File: config.mk
export PLATFORM = ihp-sg13g2
export DESIGN_NAME = ov7670_pattern_tx
export DESIGN_NICKNAME = d
export VERILOG_FILES = /design/src/rtl/ov7670_pkg.sv /design/src/rtl/ov7670_pattern_tx_pixel_gen.sv /design/src/rtl/ov7670_pattern_tx.sv
export SDC_FILE = /design/constraint.sdc
export NUM_CORES = 1
export LEC_CHECK = 0
export ABC_AREA = 1
export ABC_CLOCK_PERIOD_IN_PS = 4420
export BUFFER_PORTS_ARGS = -buffer_cell sg13g2_buf_4
export CORE_ASPECT_RATIO = 0.6
export CORE_MARGIN = 35
export CORE_UTILIZATION = 40
export CTS_BUF_LIST = sg13g2_buf_8 sg13g2_buf_16
export DETAILED_ROUTE_END_ITERATION = 10
export GPL_TIMING_DRIVEN = 0
export SLEW_MARGIN = 20
export SYNTH_ARGS = -nofsm -noshare
export SYNTH_HDL_FRONTEND = slang
export SYNTH_SLANG_ARGS = --single-unit
File: constraint.sdc
create_clock -name pclk -period 4.42 [get_ports pclk]
set_input_delay 0.221 -clock pclk [delete_from_list [all_inputs] [get_ports pclk]]
set_output_delay 0.221 -clock pclk [all_outputs]
set_load 0.02 [all_outputs]
File: src/rtl/ov7670_pkg.sv
// Shared types and constants for the OV7670-style test-pattern transmitter.
// RGB565 colour-bar table and the FSM/pattern enumerations live here.
package ov7670_pkg;

    typedef enum logic [2:0] {
        IDLE   = 3'd0,
        VSYNC  = 3'd1,
        VBACK  = 3'd2,
        ACTIVE = 3'd3,
        VFRONT = 3'd4
    } tx_state_t;

    typedef enum logic [1:0] {
        PAT_SOLID   = 2'd0,
        PAT_BARS    = 2'd1,
        PAT_RAMP    = 2'd2,
        PAT_CHECKER = 2'd3
    } pattern_t;

    localparam logic [15:0] RGB_WHITE   = 16'hFFFF;
    localparam logic [15:0] RGB_YELLOW  = 16'hFFE0;
    localparam logic [15:0] RGB_CYAN    = 16'h07FF;
    localparam logic [15:0] RGB_GREEN   = 16'h07E0;
    localparam logic [15:0] RGB_MAGENTA = 16'hF81F;
    localparam logic [15:0] RGB_RED     = 16'hF800;
    localparam logic [15:0] RGB_BLUE    = 16'h001F;
    localparam logic [15:0] RGB_BLACK   = 16'h0000;

    function automatic logic [15:0] bar_color(input logic [2:0] idx);
        logic [15:0] c;
        case (idx)
            3'd0:    c = RGB_WHITE;
            3'd1:    c = RGB_YELLOW;
            3'd2:    c = RGB_CYAN;
            3'd3:    c = RGB_GREEN;
            3'd4:    c = RGB_MAGENTA;
            3'd5:    c = RGB_RED;
            3'd6:    c = RGB_BLUE;
            default: c = RGB_BLACK;
        endcase
        return c;
    endfunction

endpackage

File: src/rtl/ov7670_pattern_tx_pixel_gen.sv
// Combinational pixel generator: maps (x, y, pattern) to one RGB565 word.
// Only y[5] matters (checker rows); the remaining y bits are intentionally ignored.
module tp_pixel_gen
    import ov7670_pkg::*;
#(
    parameter int H_ACTIVE = 640,
    parameter int XW       = 10,
    parameter int YW       = 9
) (
    input  logic [XW-1:0] x,
    input  logic [YW-1:0] y,
    input  pattern_t      pattern,
    input  logic [15:0]   solid,
    input  logic          frame_lsb,
    output logic [15:0]   word
);

    localparam int BAR_W = H_ACTIVE / 8;

    logic [XW-1:0] bar_idx;
    logic [2:0]    bar_sat;
    logic          unused_y;

    assign unused_y = ^(y & ~(YW'(1) << 5));

    always_comb begin
        bar_idx = x / XW'(BAR_W);
        // Leftover pixels when H_ACTIVE is not a multiple of 8 stay in the last bar.
        bar_sat = (bar_idx > XW'(7)) ? 3'd7 : bar_idx[2:0];
        case (pattern)
            PAT_SOLID:   word = solid;
            PAT_BARS:    word = bar_color(bar_sat);
            PAT_RAMP:    word = {x[7:3], x[7:2], x[7:3]};
            PAT_CHECKER: word = (x[5] ^ y[5] ^ frame_lsb) ? RGB_WHITE : RGB_BLACK;
            default:     word = RGB_BLACK;
        endcase
    end

endmodule

File: src/rtl/ov7670_pattern_tx.sv
// OV7670-style camera transmitter: vsync/href/byte stream in sensor timing, RGB565 MSB first.
// All outputs are registered from the next-state values, so they change on the same edge as the FSM.
module ov7670_pattern_tx
    import ov7670_pkg::*;
#(
    parameter int H_ACTIVE = 640,
    parameter int H_BLANK  = 144,
    parameter int V_SYNC   = 3,
    parameter int V_BACK   = 17,
    parameter int V_ACTIVE = 480,
    parameter int V_FRONT  = 10
) (
    input  logic        pclk,
    input  logic        rst_n,
    input  logic        en,
    input  logic [1:0]  pattern,
    input  logic [15:0] solid_color,
    output logic        vsync,
    output logic        href,
    output logic [7:0]  dout,
    output logic        frame_done,
    output logic [7:0]  frame_cnt,
    output logic        busy
);

    localparam int LINE      = 2 * H_ACTIVE + H_BLANK;
    localparam int FRAME     = V_SYNC + V_BACK + V_ACTIVE + V_FRONT;
    localparam int HW        = $clog2(LINE);
    localparam int VW        = $clog2(FRAME);
    localparam int ACT_START = V_SYNC + V_BACK;
    localparam int ACT_END   = ACT_START + V_ACTIVE;
    localparam int XW        = ($clog2(H_ACTIVE) < 8) ? 8 : $clog2(H_ACTIVE);
    localparam int YW        = ($clog2(V_ACTIVE) < 6) ? 6 : $clog2(V_ACTIVE);

    tx_state_t   state_q, state_d;
    logic [HW-1:0] hcnt_q, hcnt_d;
    logic [VW-1:0] vcnt_q, vcnt_d;
    pattern_t    pat_q, pat_d;
    logic [15:0] solid_q, solid_d;
    logic        vsync_q, vsync_d;
    logic        href_q, href_d;
    logic [7:0]  dout_q, dout_d;
    logic        frame_done_q, frame_done_d;
    logic [7:0]  frame_cnt_q, frame_cnt_d;
    logic        busy_q, busy_d;

    logic        start;
    logic        line_end;
    logic [XW-1:0] x_d;
    logic [YW-1:0] y_d;
    logic [15:0] word;

    // State register and all output/config registers.
    always_ff @(posedge pclk or negedge rst_n) begin
        if (!rst_n) begin
            state_q      <= IDLE;
            hcnt_q       <= '0;
            vcnt_q       <= '0;
            pat_q        <= PAT_SOLID;
            solid_q      <= '0;
            vsync_q      <= 1'b0;
            href_q       <= 1'b0;
            dout_q       <= 8'h00;
            frame_done_q <= 1'b0;
            frame_cnt_q  <= 8'h00;
            busy_q       <= 1'b0;
        end else begin
            state_q      <= state_d;
            hcnt_q       <= hcnt_d;
            vcnt_q       <= vcnt_d;
            pat_q        <= pat_d;
            solid_q      <= solid_d;
            vsync_q      <= vsync_d;
            href_q       <= href_d;
            dout_q       <= dout_d;
            frame_done_q <= frame_done_d;
            frame_cnt_q  <= frame_cnt_d;
            busy_q       <= busy_d;
        end
    end

    // Next state and counters; en only matters in IDLE and on the last frame cycle.
    always_comb begin
        state_d  = state_q;
        hcnt_d   = hcnt_q;
        vcnt_d   = vcnt_q;
        start    = 1'b0;
        line_end = (hcnt_q == HW'(LINE - 1));
        if (state_q == IDLE) begin
            if (en) begin
                start   = 1'b1;
                state_d = VSYNC;
                hcnt_d  = '0;
                vcnt_d  = '0;
            end
        end else begin
            hcnt_d = line_end ? '0 : hcnt_q + 1'b1;
            if (line_end)
                vcnt_d = vcnt_q + 1'b1;
            case (state_q)
                VSYNC:  if (line_end && vcnt_q == VW'(V_SYNC - 1))  state_d = VBACK;
                VBACK:  if (line_end && vcnt_q == VW'(ACT_START - 1)) state_d = ACTIVE;
                ACTIVE: if (line_end && vcnt_q == VW'(ACT_END - 1))   state_d = VFRONT;
                VFRONT: begin
                    if (line_end && vcnt_q == VW'(FRAME - 1)) begin
                        vcnt_d = '0;
                        if (en) begin
                            start   = 1'b1;
                            state_d = VSYNC;
                        end else begin
                            state_d = IDLE;
                        end
                    end
                end
                default: state_d = IDLE;
            endcase
        end
    end

    assign x_d = XW'(hcnt_d >> 1);
    assign y_d = YW'(vcnt_d - VW'(ACT_START));

    tp_pixel_gen #(
        .H_ACTIVE (H_ACTIVE),
        .XW       (XW),
        .YW       (YW)
    ) u_pixel_gen (
        .x         (x_d),
        .y         (y_d),
        .pattern   (pat_d),
        .solid     (solid_d),
        .frame_lsb (frame_cnt_q[0]),
        .word      (word)
    );

    // Outputs for the cycle the FSM is about to enter.
    always_comb begin
        pat_d   = pat_q;
        solid_d = solid_q;
        if (start) begin
            pat_d   = pattern_t'(pattern);
            solid_d = solid_color;
        end
        vsync_d      = (state_d == VSYNC);
        busy_d       = (state_d != IDLE);
        href_d       = (state_d == ACTIVE) && (hcnt_d < HW'(2 * H_ACTIVE));
        frame_done_d = (state_d == VFRONT) && (vcnt_d == VW'(FRAME - 1)) &&
                       (hcnt_d == HW'(LINE - 1));
        frame_cnt_d  = frame_cnt_q + {7'd0, frame_done_d};
        dout_d       = 8'h00;
        if (href_d)
            dout_d = hcnt_d[0] ? word[7:0] : word[15:8];
    end

    assign vsync      = vsync_q;
    assign href       = href_q;
    assign dout       = dout_q;
    assign frame_done = frame_done_q;
    assign frame_cnt  = frame_cnt_q;
    assign busy       = busy_q;

endmodule

* After elaboration in Yosys (flattened, before gate mapping)
Index checks and enable logic that the tools add are counted.
** Storage, ports and cells
- Output and inout bits :: 20
- Bits of input ports :: 21
- Bits in registers :: 61
- Logic and storage cells :: 82
** Cells by class
- Bitwise operators :: 2
- $lt $le $gt $ge :: 2
- Reductions and logical operators :: 11
- Mux-type cells :: 28
- Add/sub/neg operators :: 4
- Eq/ne operators :: 23
- Divide/modulo/power cells :: 1
** Operators by type and width (number)
- one-hot mux 16 bit (7 select lines) :: 1
- one-hot mux 16 bit (4 select lines) :: 1
- 2-to-1 mux 9 bit :: 5
- 2-to-1 mux 11 bit :: 3
- 2-to-1 mux 16 bit :: 2
- == test 9 bit, second input constant :: 3
- == test 11 bit, second input constant :: 2
- 2-to-1 mux 3 bit :: 7
- 2-to-1 mux 8 bit :: 2
- == test 3 x 2 -> 1 bit, second input constant :: 5
- == test 3 bit, second input constant :: 5
- one-hot mux 3 bit (4 select lines) :: 1
- adder 11 x 1 -> 11 bit, second input constant :: 1
- < comparator 11 bit, second input constant :: 1
- divider 10 x 7 -> 10 bit, second input constant :: 1
- > comparator 10 x 3 -> 1 bit, second input constant :: 1
- adder 9 x 1 -> 9 bit, second input constant :: 1
- == test 3 x 1 -> 1 bit, second input constant :: 3
- == test 9 x 2 -> 1 bit, second input constant :: 1
- == test 9 x 5 -> 1 bit, second input constant :: 1
- adder 8 x 1 -> 8 bit :: 1
- logical AND 1 bit :: 7
- logical NOT 3 bit :: 2
- subtractor 6 x 5 -> 6 bit, second input constant :: 1
- other kinds (7) :: 13

* Longest topological paths before layout
Gate-level depths: netlist (run 1).
- Word-level depth :: 12
- Depth in mapped cells :: 22
- Gate-level depth less buffers :: 22

* Modules after synthesis
Synthesis (run 1) repeated with hierarchy kept, for this count alone.
** Second synthesis, totals
- Cell total of the unflattened synthesis :: 428
- Area, all modules :: 6257.8 sq um
** By module, submodules not included
- ov7670_pattern_tx :: instances 1, sequential area each 2988.3 sq um, cells each 342, area each 5519.4 sq um
- tp_pixel_gen :: instances 1, sequential area each 0.0 sq um, cells each 86, area each 738.4 sq um

* Worst setup path before layout (run 1)
Ideal clock, no wire load.
- Path kind :: reg-to-reg
- Start point :: reg hcnt_q[0]
- End point :: reg frame_cnt_q[7] (netlist: frame_cnt[7])
- Setup time :: 0.120 ns
- Path buffers :: 0
- Arrival time :: 1.767 ns
- Stages on the path, launching flop included :: 20
- Clock period less this slack :: 1.887 ns
- Required time :: 4.300 ns
- Setup slack :: 2.533 ns
- Path through :: dfrbpq_1 -> nand2_2 -> nor2_2 -> nand2_2 -> nor2_2 -> nand2_2 -> nor2_1 -> xnor2_1 -> o21ai_1 -> nand2_2 -> nor2_1 -> nand2_2 -> nor2_2 -> nand2_2 -> nor2b_2 -> nand3_1 -> nor3_2 -> nand2_1 -> nand2_1 -> nand2_1
** On the way
- Word-level cells in the longest chain between the ends :: 9
- Elaborated cells on any way between the ends :: 25
- Those cells by class :: add/sub (2); eq/ne (4); mux (13); reduce/logical (6)
** Ends and longest elaborated chain
- start, declared :: RTL line ov7670_pattern_tx.sv:36 : logic [HW-1:0] hcnt_q, hcnt_d;
- start signal, assigned :: RTL line ov7670_pattern_tx.sv:69 : hcnt_q <= hcnt_d;
- == test 11 bit * :: RTL line ov7670_pattern_tx.sv:88 : line_end = (hcnt_q == HW'(LINE - 1));
- 2-to-1 mux 9 bit or logical AND 1 bit (tied branches) :: RTL line ov7670_pattern_tx.sv:98, ov7670_pattern_tx.sv:105
- 2-to-1 mux 9 bit :: RTL line ov7670_pattern_tx.sv:105 : if (line_end && vcnt_q == VW'(FRAME - 1)) begin
- 2-to-1 mux 9 bit * :: RTL line ov7670_pattern_tx.sv:100 : case (state_q)
- 2-to-1 mux 9 bit * :: RTL line ov7670_pattern_tx.sv:89 : if (state_q == IDLE) begin
- via vcnt_d[3] :: RTL line ov7670_pattern_tx.sv:37 : logic [VW-1:0] vcnt_q, vcnt_d;
- == test 9 bit * :: RTL line ov7670_pattern_tx.sv:147 : frame_done_d = (state_d == VFRONT) && (vcnt_d == VW'(FRAME - 1)) &&
- logical AND 1 bit * (2 in a row) :: RTL line ov7670_pattern_tx.sv:147
- adder 8 x 1 -> 8 bit * :: RTL line ov7670_pattern_tx.sv:149 : frame_cnt_d = frame_cnt_q + {7'd0, frame_done_d};
- via frame_cnt_d[7] :: RTL line ov7670_pattern_tx.sv:44 : logic [7:0] frame_cnt_q, frame_cnt_d;
- end signal, assigned :: RTL line ov7670_pattern_tx.sv:77 : frame_cnt_q <= frame_cnt_d;
- end, declared :: RTL line ov7670_pattern_tx.sv:44
The timed path passes the listed nets; every way through them passes the cells marked *.

* Worst setup path after layout (run 1)
- Start point :: reg vcnt_q[6]
- End point :: reg dout_q[7] (netlist: dout[7])
** On the way
- Elaborated cells on any way between the ends :: 35
- Those cells by class :: add/sub (1); eq/ne (8); mux (18); bitwise (2); reduce/logical (6)
** RTL lines
- start, declared :: RTL line ov7670_pattern_tx.sv:37
- start signal, assigned :: RTL line ov7670_pattern_tx.sv:70 : vcnt_q <= vcnt_d;
- == test 9 bit * :: RTL line ov7670_pattern_tx.sv:105
- logical AND 1 bit * :: RTL line ov7670_pattern_tx.sv:105
- 2-to-1 mux 1 bit * :: RTL line ov7670_pattern_tx.sv:105
- 2-to-1 mux 1 bit * :: RTL line ov7670_pattern_tx.sv:100
- 2-to-1 mux 1 bit * :: RTL line ov7670_pattern_tx.sv:89
- 2-to-1 mux 2 bit * :: RTL line ov7670_pattern_tx.sv:140 : if (start) begin
- via pat_d[1] :: RTL line ov7670_pattern_tx.sv:38 : pattern_t pat_q, pat_d;
- == test 2 bit (tied with other cells) :: RTL line ov7670_pattern_tx_pixel_gen.sv:30 : case (pattern)
- one-hot mux 16 bit (4 select lines) * :: RTL line ov7670_pattern_tx_pixel_gen.sv:30
- 2-to-1 mux 8 bit * :: RTL line ov7670_pattern_tx.sv:152 : dout_d = hcnt_d[0] ? word[7:0] : word[15:8];
- 2-to-1 mux 8 bit * :: RTL line ov7670_pattern_tx.sv:151 : if (href_d)
- via dout_d[7] :: RTL line ov7670_pattern_tx.sv:42 : logic [7:0] dout_q, dout_d;
- end signal, assigned :: RTL line ov7670_pattern_tx.sv:75 : dout_q <= dout_d;
- end, declared :: RTL line ov7670_pattern_tx.sv:42
Marked as above.

==> results.py, run 1 <==
metrics = {
    "status": {
        "status": "complete, but fails checks",
        "violations": "max-fanout violations",
    },
    "clocking": {
        "cts_tree": "built",
        "cts_root_buf": "buf_8",
        "cts-resized-gates": 0,
        "numCtsBuffers": 17,
        "clk_pin_slew_ns": 0.03,
        "hold_buffers": 0,
        "cts_setup_buffers": 0,
        "insertion_delay_ns": 0.29,
        "clk_path_buf_depth": 2,
        "cts.sinks": 61,
        "htree_levels": 4,
    },
    "pwr": {
        "p_leak_uw": 0.478,
        "p_comb_share_pct": 1.4,
        "ir_drop_mv": 9.55,
        "p_clk_share_pct": 50.1,
        "total_power_uw": 1500,
        "p_sw_uw": 221,
        "p_seq_share_pct": 48.4,
        "intPower_uw": 1280,
        "power.density_cell_area_nw_per_um2": 197,
        "swShare_pct": 14.7,
    },
    "setup_path": {
        "path_cells": "nand2_1, nor3_1, nand4_1, nand2_2, nand2_2, buf_4, buf_1, o21ai_1, inv_1, nor2_2, buf_2, buf_1, a21o_1, o21ai_1, a21oi_1",
        "path_class": "register to register",
        "r2r_cells": 15,
        "reg2reg_from": "vcnt_q[6]$_DFF_PN0_",
        "slowest_delay_ns": 0.29,
        "critPathLaunch": "vcnt_q[6]$_DFF_PN0_",
        "cp.arrival_ns": 2.84,
        "rrSetupSlack_ns": 1.75,
        "crit_end": "dout[7]$_DFF_PN0_",
        "cp_slowest_cell": "nor3_1",
        "crit_buf_inv": 5,
        "startpoint_type": "register",
        "required_ns": 4.59,
        "path_depth": 15,
        "reg2reg_to": "dout[7]$_DFF_PN0_",
        "crit_fanout": 8,
        "crit_family": "simple AND/OR/NAND/NOR gates",
        "cp-end-kind": "register",
    },
    "synth": {
        "yosysSeqAreaShare_pct": 48.4,
        "ys_warn_count": 1,
        "syn_inst": 420,
        "syn_area_sq_um": 6170,
        "synth-seq-cells": 61,
        "syn_nets": 441,
        "synth_top_area_share_pct": 48.4,
        "synth.area.top_cells": "dfrbpq_1, nand2_1, a21oi_1",
        "yosys-top-cells-count": "nand2_1, dfrbpq_1, inv_1, nor2_1, a21oi_1",
        "ys.flop_type": "dfrbpq_1",
        "avgSynthCellArea_sq_um": 14.7,
        "synth_area_leader_cell": "dfrbpq_1",
        "synth_cell_types": 31,
        "synth_most_common_cell": "nand2_1",
    },
    "global_routing": {
        "grt_overflow": 0,
        "grt_use_total_pct": 4.86,
        "grt_pass1_wl_um": 20700,
        "grt_pass1_vias": 3189,
        "antenna_found_initial": 0,
        "grt_max_degree": 17,
    },
    "timing": {
        "worst_pin_slew_ns": 0.315,
        "setup_violations": 0,
        "min_period_over_period_pct": 60.4,
        "max_freq_mhz": 375,
        "tns_ns": 0,
        "relSlewSlack_pct": 87.4,
        "fin_crit_ns": 2.67,
        "final-hold-violation-count": 0,
        "fanout_violations": 1,
        "finClkSkew_ns": 0.00399,
        "maxSlewViolCount": 0,
        "rsz0062_at_grt": "no",
    },
    "layout": {
        "drive_above_1_share_pct": 17.8,
        "nets": 515,
        "n_antenna_cell": 0,
        "final_cells": 495,
        "area.growth.synth_to_final_pct": 23.6,
    },
    "die": {
        "core_sq_um": 14500,
        "taps": 0,
        "die_area_sq_um": 38300,
        "boundaryPins": 41,
        "rows": 24,
        "start_util_pct": 42.6,
        "die_w_um": 230,
        "die_h_um": 166,
    },
    "route": {
        "avgRoutedWirePerCell_um": 27.4,
        "drt_pass1_iterations": 4,
        "ant_nets": 0,
        "routed_wl_um": 13500,
        "route.vias.total": 2933,
        "remaining_drc_errors": 0,
        "viasPerCell": 5.93,
        "drt_iter0_drc": 94,
    },
    "place": {
        "port-buffer-count": 40,
        "dp_cells": 475,
        "gp_congestion": 0.496,
        "dp_hpwl_um": 10900,
    },
    "job": {
        "max-cap-violations": 0,
    },
    "min_path": {
        "min_path_type": "input port to register",
    },
}
cell type report:
type	count	area (sq um)
Buffer	4	38.1
Clock buffer	17	749
Clock inverter	3	16.3
Fill cell	839	6870
Inverter	53	290
Multi-Input combinational cell	302	2850
Sequential cell	61	2990
Timing Repair Buffer	55	689
flip-flops by register name, indices dropped and copies added, names as in the netlist:
name,flops
frame_done,1
hcnt_q,11
solid_q,16
dout,8
href,1
vcnt_q,9
vsync,1
state_q,3
busy,1
pat_q,2
frame_cnt,8
metrics by stage:
stage	hold slack, ns	setup WS [ns]	area [sq um]	utilization (%)
after floorplan	0.301	2.53	6170	-
after global placement	0.285	2.09	6750	46.6
after detailed placement	0.292	1.83	6860	47.3
after CTS	0.122	1.80	7630	52.6
after global routing	0.115	1.56	7630	52.6
final	0.143	1.75	7630	52.6
power by group through the flow:
| stage | clock network [uW] | logic (uW) | registers [uW] |
|---|---|---|---|
| after floorplan | 0 | 1.45 | 734 |
| after global placement | 0 | 18.7 | 733 |
| after detailed placement | 0 | 21.7 | 733 |
| after CTS | 760 | 21.8 | 727 |
| after global routing | 787 | 23.4 | 727 |
| final | 753 | 21.4 | 727 |
cell usage in the layout (no fill, tap or decap), types with 11 or more instances in the layout:
| cell | instances |
|---|---|
| nand2_1 | 84 |
| o21ai_1 | 19 |
| nand2_2 | 14 |
| dfrbpq_1 | 61 |
| buf_4 | 41 |
| nor2_1 | 38 |
| inv_1 | 55 |
| nor3_1 | 11 |
| nand3_1 | 23 |
| mux2_1 | 16 |
| buf_1 | 17 |
| a21oi_1 | 32 |
| buf_16 | 16 |
per-layer routing:
layer   global-route usage, %  vias up  wire length (um)
Metal1                      -     1558                 -
Metal2                   8.55     1332              5550
Metal3                   10.6       41              7780
Metal4                      0        2               203
Metal5                      0        -                 5
kinds of logic (layout without fill, tap and decap cells):
family                    count (synthesis)  after routing  synth area share [%]
AOI/OAI and AO/OA                        57             57                  8.70
and+or+nand+nor                         216            216                  29.8
DFF                                      61             61                  48.4
xor gates and xnor gates                 13             13                  3.06
buffers and inverters                    57            132                  5.32
muxes                                    16             16                  4.70
worst min path at each step:
| stage | from | to | slack (ns) | depth (start not counted) |
|---|---|---|---|---|
| floorplan | solid_q[7]$_DFF_PN0_ | solid_q[7]$_DFF_PN0_ | 0.30 | 1 |
| global placement | frame_cnt[1]$_DFF_PN0_ | frame_cnt[1]$_DFF_PN0_ | 0.28 | 1 |
| detailed placement | frame_cnt[1]$_DFF_PN0_ | frame_cnt[1]$_DFF_PN0_ | 0.29 | 1 |
| CTS | solid_color[13] | solid_q[13]$_DFF_PN0_ | 0.12 | 2 |
| global route | solid_color[13] | solid_q[13]$_DFF_PN0_ | 0.12 | 2 |
| finish | solid_color[13] | solid_q[13]$_DFF_PN0_ | 0.14 | 2 |
worst register-to-register path, stage by stage (launching register included):
cell and delay [ns]:
dfrbpq_1 0.24, nand2_1 0.11, nor3_1 0.29, nand4_1 0.25
nand2_2 0.16, nand2_2 0.09, buf_4 0.10, buf_1 0.16
o21ai_1 0.20, inv_1 0.13, nor2_2 0.15, buf_2 0.14
buf_1 0.19, a21o_1 0.18, o21ai_1 0.09, a21oi_1 0.08
No activity file was read; power rests on OpenSTA's default activity.
==> inputs of run 2 (changes only) <==
--- a/config.mk
+++ b/config.mk
@@ -6,7 +6,7 @@
 export NUM_CORES = 1
 export LEC_CHECK = 0
 export ABC_AREA = 1
-export ABC_CLOCK_PERIOD_IN_PS = 4420
+export ABC_CLOCK_PERIOD_IN_PS = 2620
 export BUFFER_PORTS_ARGS = -buffer_cell sg13g2_buf_4
 export CORE_ASPECT_RATIO = 0.6
 export CORE_MARGIN = 35
==> constraint.sdc (replaced) <==
create_clock -name pclk -period 2.62 [get_ports pclk]
set_input_delay 0.131 -clock pclk [delete_from_list [all_inputs] [get_ports pclk]]
set_output_delay 0.131 -clock pclk [all_outputs]
set_load 0.02 [all_outputs]
==> results.py, run 2 (same netlist as run 1, synthesis figures left out) <==
metrics = {
    "die": {
        "die_w_um": 230,
        "die_area_sq_um": 38300,
        "rows": 24,
        "die_h_um": 166,
        "core_sq_um": 14500,
        "taps": 0,
        "boundaryPins": 41,
        "start_util_pct": 42.6,
    },
    "timing": {
        "whs_ns": 0.0531,
        "worst_pin_slew_ns": 0.300,
        "finClkSkew_ns": 0.00220,
        "fanout_violations": 1,
        "final-hold-violation-count": 0,
        "setup_violations": 0,
        "fin_crit_ns": 2.48,
        "relSlewSlack_pct": 88.0,
        "maxSlewViolCount": 0,
        "max_freq_mhz": 403,
        "min_period_over_period_pct": 94.8,
    },
    "route": {
        "dr_wl_metal4_um": 98,
        "viasPerCell": 5.92,
        "avgRoutedWirePerCell_um": 27.2,
        "remaining_drc_errors": 0,
        "drt-metal2-wl_um": 5730,
        "metal3_length_um": 7810,
        "ant_nets": 0,
        "drt_pass1_iterations": 4,
        "route.vias.total": 2968,
        "routed_wl_um": 13600,
        "drt_iter0_drc": 94,
    },
    "clocking": {
        "hold_buffers": 0,
        "cts_tree": "built",
        "cts.sinks": 61,
        "numCtsBuffers": 17,
        "cts_root_buf": "buf_8",
        "clk_pin_slew_ns": 0.03,
        "insertion_delay_ns": 0.29,
        "htree_levels": 4,
        "clk_path_buf_depth": 2,
    },
    "global_routing": {
        "grt_max_degree": 17,
        "antenna_found_initial": 0,
        "grt_pass1_vias": 3189,
        "grt_use_total_pct": 4.86,
        "grt_overflow": 0,
        "grt_pass1_wl_um": 20700,
    },
    "pwr": {
        "total_power_uw": 2530,
        "p_leak_uw": 0.475,
        "power.density_cell_area_nw_per_um2": 329,
        "ir_drop_mv": 16.2,
    },
    "layout": {
        "fin_util_pct": 53.1,
        "regMostFlops": "solid_q",
        "drive_above_1_share_pct": 18.6,
        "final_cell_mix": "nand2_1, dfrbpq_1, inv_1",
        "final_common_cell": "nand2_1",
        "largest_register_ffs": 16,
        "stdcell_area_sq_um": 7700,
        "nets": 521,
        "area.growth.synth_to_final_pct": 24.7,
        "top_regs": "solid_q x16, hcnt_q x11, vcnt_q x9",
        "n_antenna_cell": 0,
        "final_cells": 501,
    },
    "place": {
        "dp_cells": 475,
        "dp_hpwl_um": 10900,
        "gp_congestion": 0.496,
        "place_area_sq_um": 6860,
        "port-buffer-count": 40,
    },
    "setup_path": {
        "crit_buf_inv": 6,
        "path_class": "register to register",
        "rrSetupSlack_ns": 0.14,
        "slowest_delay_ns": 0.20,
        "crit_fanout": 8,
        "path_cells": "nand2_1, inv_1, nand3_1, nor2_2, nand4_1, nand2_2, nand2_2, buf_4, buf_1, o21ai_1, inv_1, nor2_2, buf_2, buf_2, a21o_1, o21ai_1, a21oi_1",
        "crit_family": "simple AND/OR/NAND/NOR gates",
        "startpoint_type": "register",
        "cp_slowest_cell": "nand4_1",
        "cp-end-kind": "register",
        "cp.arrival_ns": 2.65,
        "required_ns": 2.79,
    },
    "status": {
        "status": "complete, but fails checks",
        "violations": "max-fanout violations",
    },
    "job": {
        "max-cap-violations": 0,
    },
    "min_path": {
        "min_path_type": "input port to register",
    },
}
run 2: worst register-to-register path, stage delays in order (launching register included):
cell and delay [ns]:
dfrbpq_1 0.19, nand2_1 0.12, inv_1 0.09, nand3_1 0.10, nor2_2 0.14, nand4_1 0.20
nand2_2 0.15, nand2_2 0.09, buf_4 0.10, buf_1 0.16, o21ai_1 0.16, inv_1 0.12
nor2_2 0.15, buf_2 0.14, buf_2 0.14, a21o_1 0.15, o21ai_1 0.09, a21oi_1 0.08
run 2: cell type report:
class | instances | area (sq um)
Multi-Input combinational cell | 302 | 2870
Fill cell | 833 | 6800
Sequential cell | 61 | 2990
Inverter | 53 | 290
Clock inverter | 3 | 16.3
Clock buffer | 17 | 749
Timing Repair Buffer | 61 | 742
Buffer | 4 | 38.1
run 2: repair_timing:
item,4_1_cts,5_1_grt
pin swaps,0,4
endpoints found under the setup margin,1,10
gates resized for setup,1,3
setup buffers,0,6
run 2: path summary, 6_finish.rpt:
path                                        start                endpoint  cells past startpoint
hold reg to reg            frame_cnt[1]$_DFF_PN0_  frame_cnt[1]$_DFF_PN0_                      1
max in group asynchronous                   rst_n    solid_q[1]$_DFF_PN0_                      5
setup / recovery              hcnt_q[7]$_DFF_PN0_       dout[7]$_DFF_PN0_                     17
setup reg to reg              hcnt_q[7]$_DFF_PN0_       dout[7]$_DFF_PN0_                     17
min in group asynchronous                   rst_n    solid_q[2]$_DFF_PN0_                      2
hold / removal                     solid_color[1]    solid_q[1]$_DFF_PN0_                      2
run 2: metrics by stage:
stage / TNS (ns) / setup WS, ns
final: 0 / 0.137
after global routing: -0.0132 / -0.00881
after CTS: 0 / 0.0176
after detailed placement: 0 / 0.0318
after global placement: 0 / 0.295
after floorplan: 0 / 0.733
run 2: power by group:
part | internal (uW) | switching (uW) | total (uW)
sequential | 1230 | 0.569 | 1230
combinational | 17.4 | 18.7 | 36.2
clock | 915 | 354 | 1270
run 2: per-layer routing:
layer / track usage, % / vias up / share of wire (%)
Metal1: - / 1571 / -
Metal2: 8.55 / 1351 / 42
Metal3: 10.6 / 40 / 57
Metal4: 0 / 6 / 0.72
Metal5: 0 / - / 0.088
==> inputs of run 3 (changes only) <==
--- a/config.mk
+++ b/config.mk
@@ -5,7 +5,6 @@
 export SDC_FILE = /design/constraint.sdc
 export NUM_CORES = 1
 export LEC_CHECK = 0
-export ABC_AREA = 1
 export ABC_CLOCK_PERIOD_IN_PS = 2620
 export BUFFER_PORTS_ARGS = -buffer_cell sg13g2_buf_4
 export CORE_ASPECT_RATIO = 0.6
==> results.py, run 3 <==
metrics = {
    "status": {
        "status": "complete, but fails checks",
        "violations": "max-fanout violations",
    },
    "place": {
        "preCtsSetupSlack_ns": -0.145,
        "gp_congestion": 0.491,
        "dp_hpwl_um": 11900,
        "port-buffer-count": 40,
    },
    "layout": {
        "final-seq-area_sq_um": 2990,
        "largest_register_ffs": 16,
        "fin_util_pct": 52.5,
        "area.growth.synth_to_final_pct": 26.0,
        "final_cell_mix": "dfrbpq_1, buf_4, buf_1",
        "n_antenna_cell": 0,
        "final_common_cell": "dfrbpq_1",
        "nets": 508,
        "fill_cells": 844,
        "drive_above_1_share_pct": 17.4,
        "top_regs": "solid_q x16, hcnt_q x11, vcnt_q x9",
        "regMostFlops": "solid_q",
        "multi_input_area_sq_um": 3030,
    },
    "pwr": {
        "p_comb_share_pct": 1.4,
        "p_seq_share_pct": 48.5,
        "swShare_pct": 14.5,
        "p_sw_uw": 364,
        "intPower_uw": 2150,
        "power.density_cell_area_nw_per_um2": 311,
        "ir_drop_mv": 8.99,
        "p_leak_uw": 0.520,
        "p_clk_share_pct": 50.0,
    },
    "timing": {
        "relSlewSlack_pct": 86.6,
        "fin_ws_ns": 0.123,
        "setup_violations": 0,
        "finClkSkew_ns": 0.0109,
        "final-hold-violation-count": 0,
        "worst_pin_slew_ns": 0.337,
        "fin_crit_ns": 2.50,
        "min_period_over_period_pct": 95.3,
        "maxSlewViolCount": 0,
        "max_freq_mhz": 401,
        "tns_ns": 0,
        "fanout_violations": 1,
    },
    "die": {
        "taps": 0,
        "die_area_sq_um": 39300,
        "start_util_pct": 41.7,
        "die_w_um": 234,
        "core_sq_um": 15400,
        "die_h_um": 168,
        "boundaryPins": 41,
        "rows": 25,
    },
    "global_routing": {
        "grt_pass1_wl_um": 23100,
        "grt_pass1_vias": 3428,
        "grt_max_degree": 17,
        "grt_use_total_pct": 5.18,
        "grt_overflow": 0,
        "antenna_found_initial": 0,
    },
    "route": {
        "viasPerCell": 6.71,
        "ant_nets": 0,
        "avgRoutedWirePerCell_um": 31.0,
        "drt_iter0_drc": 167,
        "route.vias.total": 3274,
        "routed_wl_um": 15100,
        "remaining_drc_errors": 0,
        "drt_pass1_iterations": 4,
    },
    "setup_path": {
        "cp-end-kind": "register",
        "critPathLaunch": "hcnt_q[7]$_DFF_PN0_",
        "cp_common_cell": "buf_2",
        "reg2reg_from": "hcnt_q[7]$_DFF_PN0_",
        "startpoint_type": "register",
        "path_class": "register to register",
        "required_ns": 2.77,
        "cp.arrival_ns": 2.65,
        "crit_fanout": 8,
        "cp_slowest_cell": "and4_2",
        "slowest_delay_ns": 0.23,
        "path_cells": "buf_4, buf_1, and4_2, buf_1, buf_2, nand3_1, a21oi_2, buf_2, buf_2, buf_2, buf_2, buf_2, mux2_1, a21oi_1, a221oi_1",
        "r2r_cells": 15,
    },
    "synth": {
        "yosysSeqAreaShare_pct": 46.5,
        "syn_nets": 407,
        "synth_cell_types": 35,
        "synth_top_area_share_pct": 46.5,
        "ys.flop_type": "dfrbpq_1",
        "ys_warn_count": 1,
        "synth.area.top_cells": "dfrbpq_1, mux2_1, a221oi_1",
        "avgSynthCellArea_sq_um": 16.7,
        "synth_area_leader_cell": "dfrbpq_1",
        "synth_most_common_cell": "dfrbpq_1",
        "syn_inst": 386,
        "yosys-top-cells-count": "dfrbpq_1, o21ai_1, a21oi_1, inv_1, nand2_1",
        "synth-seq-cells": 61,
        "syn_area_sq_um": 6430,
    },
    "clocking": {
        "clk_path_buf_depth": 2,
        "cts_root_buf": "buf_8",
        "clk_pin_slew_ns": 0.03,
        "insertion_delay_ns": 0.30,
        "cts.sinks": 61,
        "numCtsBuffers": 17,
        "cts_tree": "built",
        "htree_levels": 4,
        "hold_buffers": 0,
    },
    "job": {
        "max-cap-violations": 0,
    },
    "min_path": {
        "holdPathStages": 2,
        "min_path_type": "input port to register",
        "min_from": "solid_color[7]",
    },
}
-- run 3: area by class of cell --
class	count	area share [%]
Inverter	27	1.81
Clock inverter	3	0.202
Multi-Input combinational cell	279	37.4
Clock buffer	17	9.25
Buffer	19	3.25
Sequential cell	61	36.9
Timing Repair Buffer	82	11.1
-- run 3: repair_timing --
item,4_1_cts,5_1_grt
hold endpoints to repair,0,0
pin swaps,1,7
setup buffers,1,13
endpoints found under the setup margin,10,15
gates resized for setup,2,4
-- run 3: cells by family (layout without fill, tap and decap cells) --
kind of cell | after synthesis | after routing | synth area share (%)
flops | 61 | 61 | 46.5
mux | 21 | 21 | 5.93
simple gates | 161 | 161 | 24.4
xor+xnor | 11 | 11 | 2.48
buf+inv | 46 | 148 | 6.35
compound gates | 86 | 86 | 14.4
-- run 3: final timing paths --
kind                                          end  slack, ns
min in group asynchronous    solid_q[4]$_DFF_PN0_       0.21
hold / removal               solid_q[7]$_DFF_PN0_       0.05
hold reg to reg            frame_cnt[7]$_DFF_PN0_       0.29
setup reg to reg                dout[6]$_DFF_PN0_       0.12
setup / recovery                dout[6]$_DFF_PN0_       0.12
max in group asynchronous  frame_cnt[0]$_DFF_PN0_       1.58
-- run 3: power by group through the flow --
stage | registers, uW | logic (uW) | clock network (uW)
2_1_floorplan | 1230 | 1.50 | 0
3_3_place_gp | 1230 | 31.7 | 0
3_5_place_dp | 1230 | 36.4 | 0
4_1_cts | 1220 | 36.5 | 1280
5_1_grt | 1220 | 39.4 | 1320
6_report | 1220 | 36.2 | 1260
-- run 3: layer usage --
| layer | wire length (um) | part of all wire, % | global-route usage (%) |
|---|---|---|---|
| Metal2 | 6710 | 44 | 10.4 |
| Metal3 | 7990 | 53 | 10.3 |
| Metal4 | 430 | 2.8 | 0 |
| Metal5 | 17 | 0.11 | 0 |
-- run 3: through the flow --
step	cell area, sq um	instances	hold WS [ns]	power [uW]
after global routing	8100	488	0.0220	2580
after floorplan	6430	386	0.228	1230
after CTS	7990	475	0.0260	2540
final	8100	488	0.0466	2520
after global placement	7010	426	0.283	1260
after detailed placement	7210	454	0.287	1270
-- run 3: worst max-delay path: cells and delay by family, from the launching register on --
kind            cells  cell delay, ns
buf+inv             9            1.21
simple gates        2            0.40
compound gates      3            0.38
mux                 1            0.21
flops               1            0.17
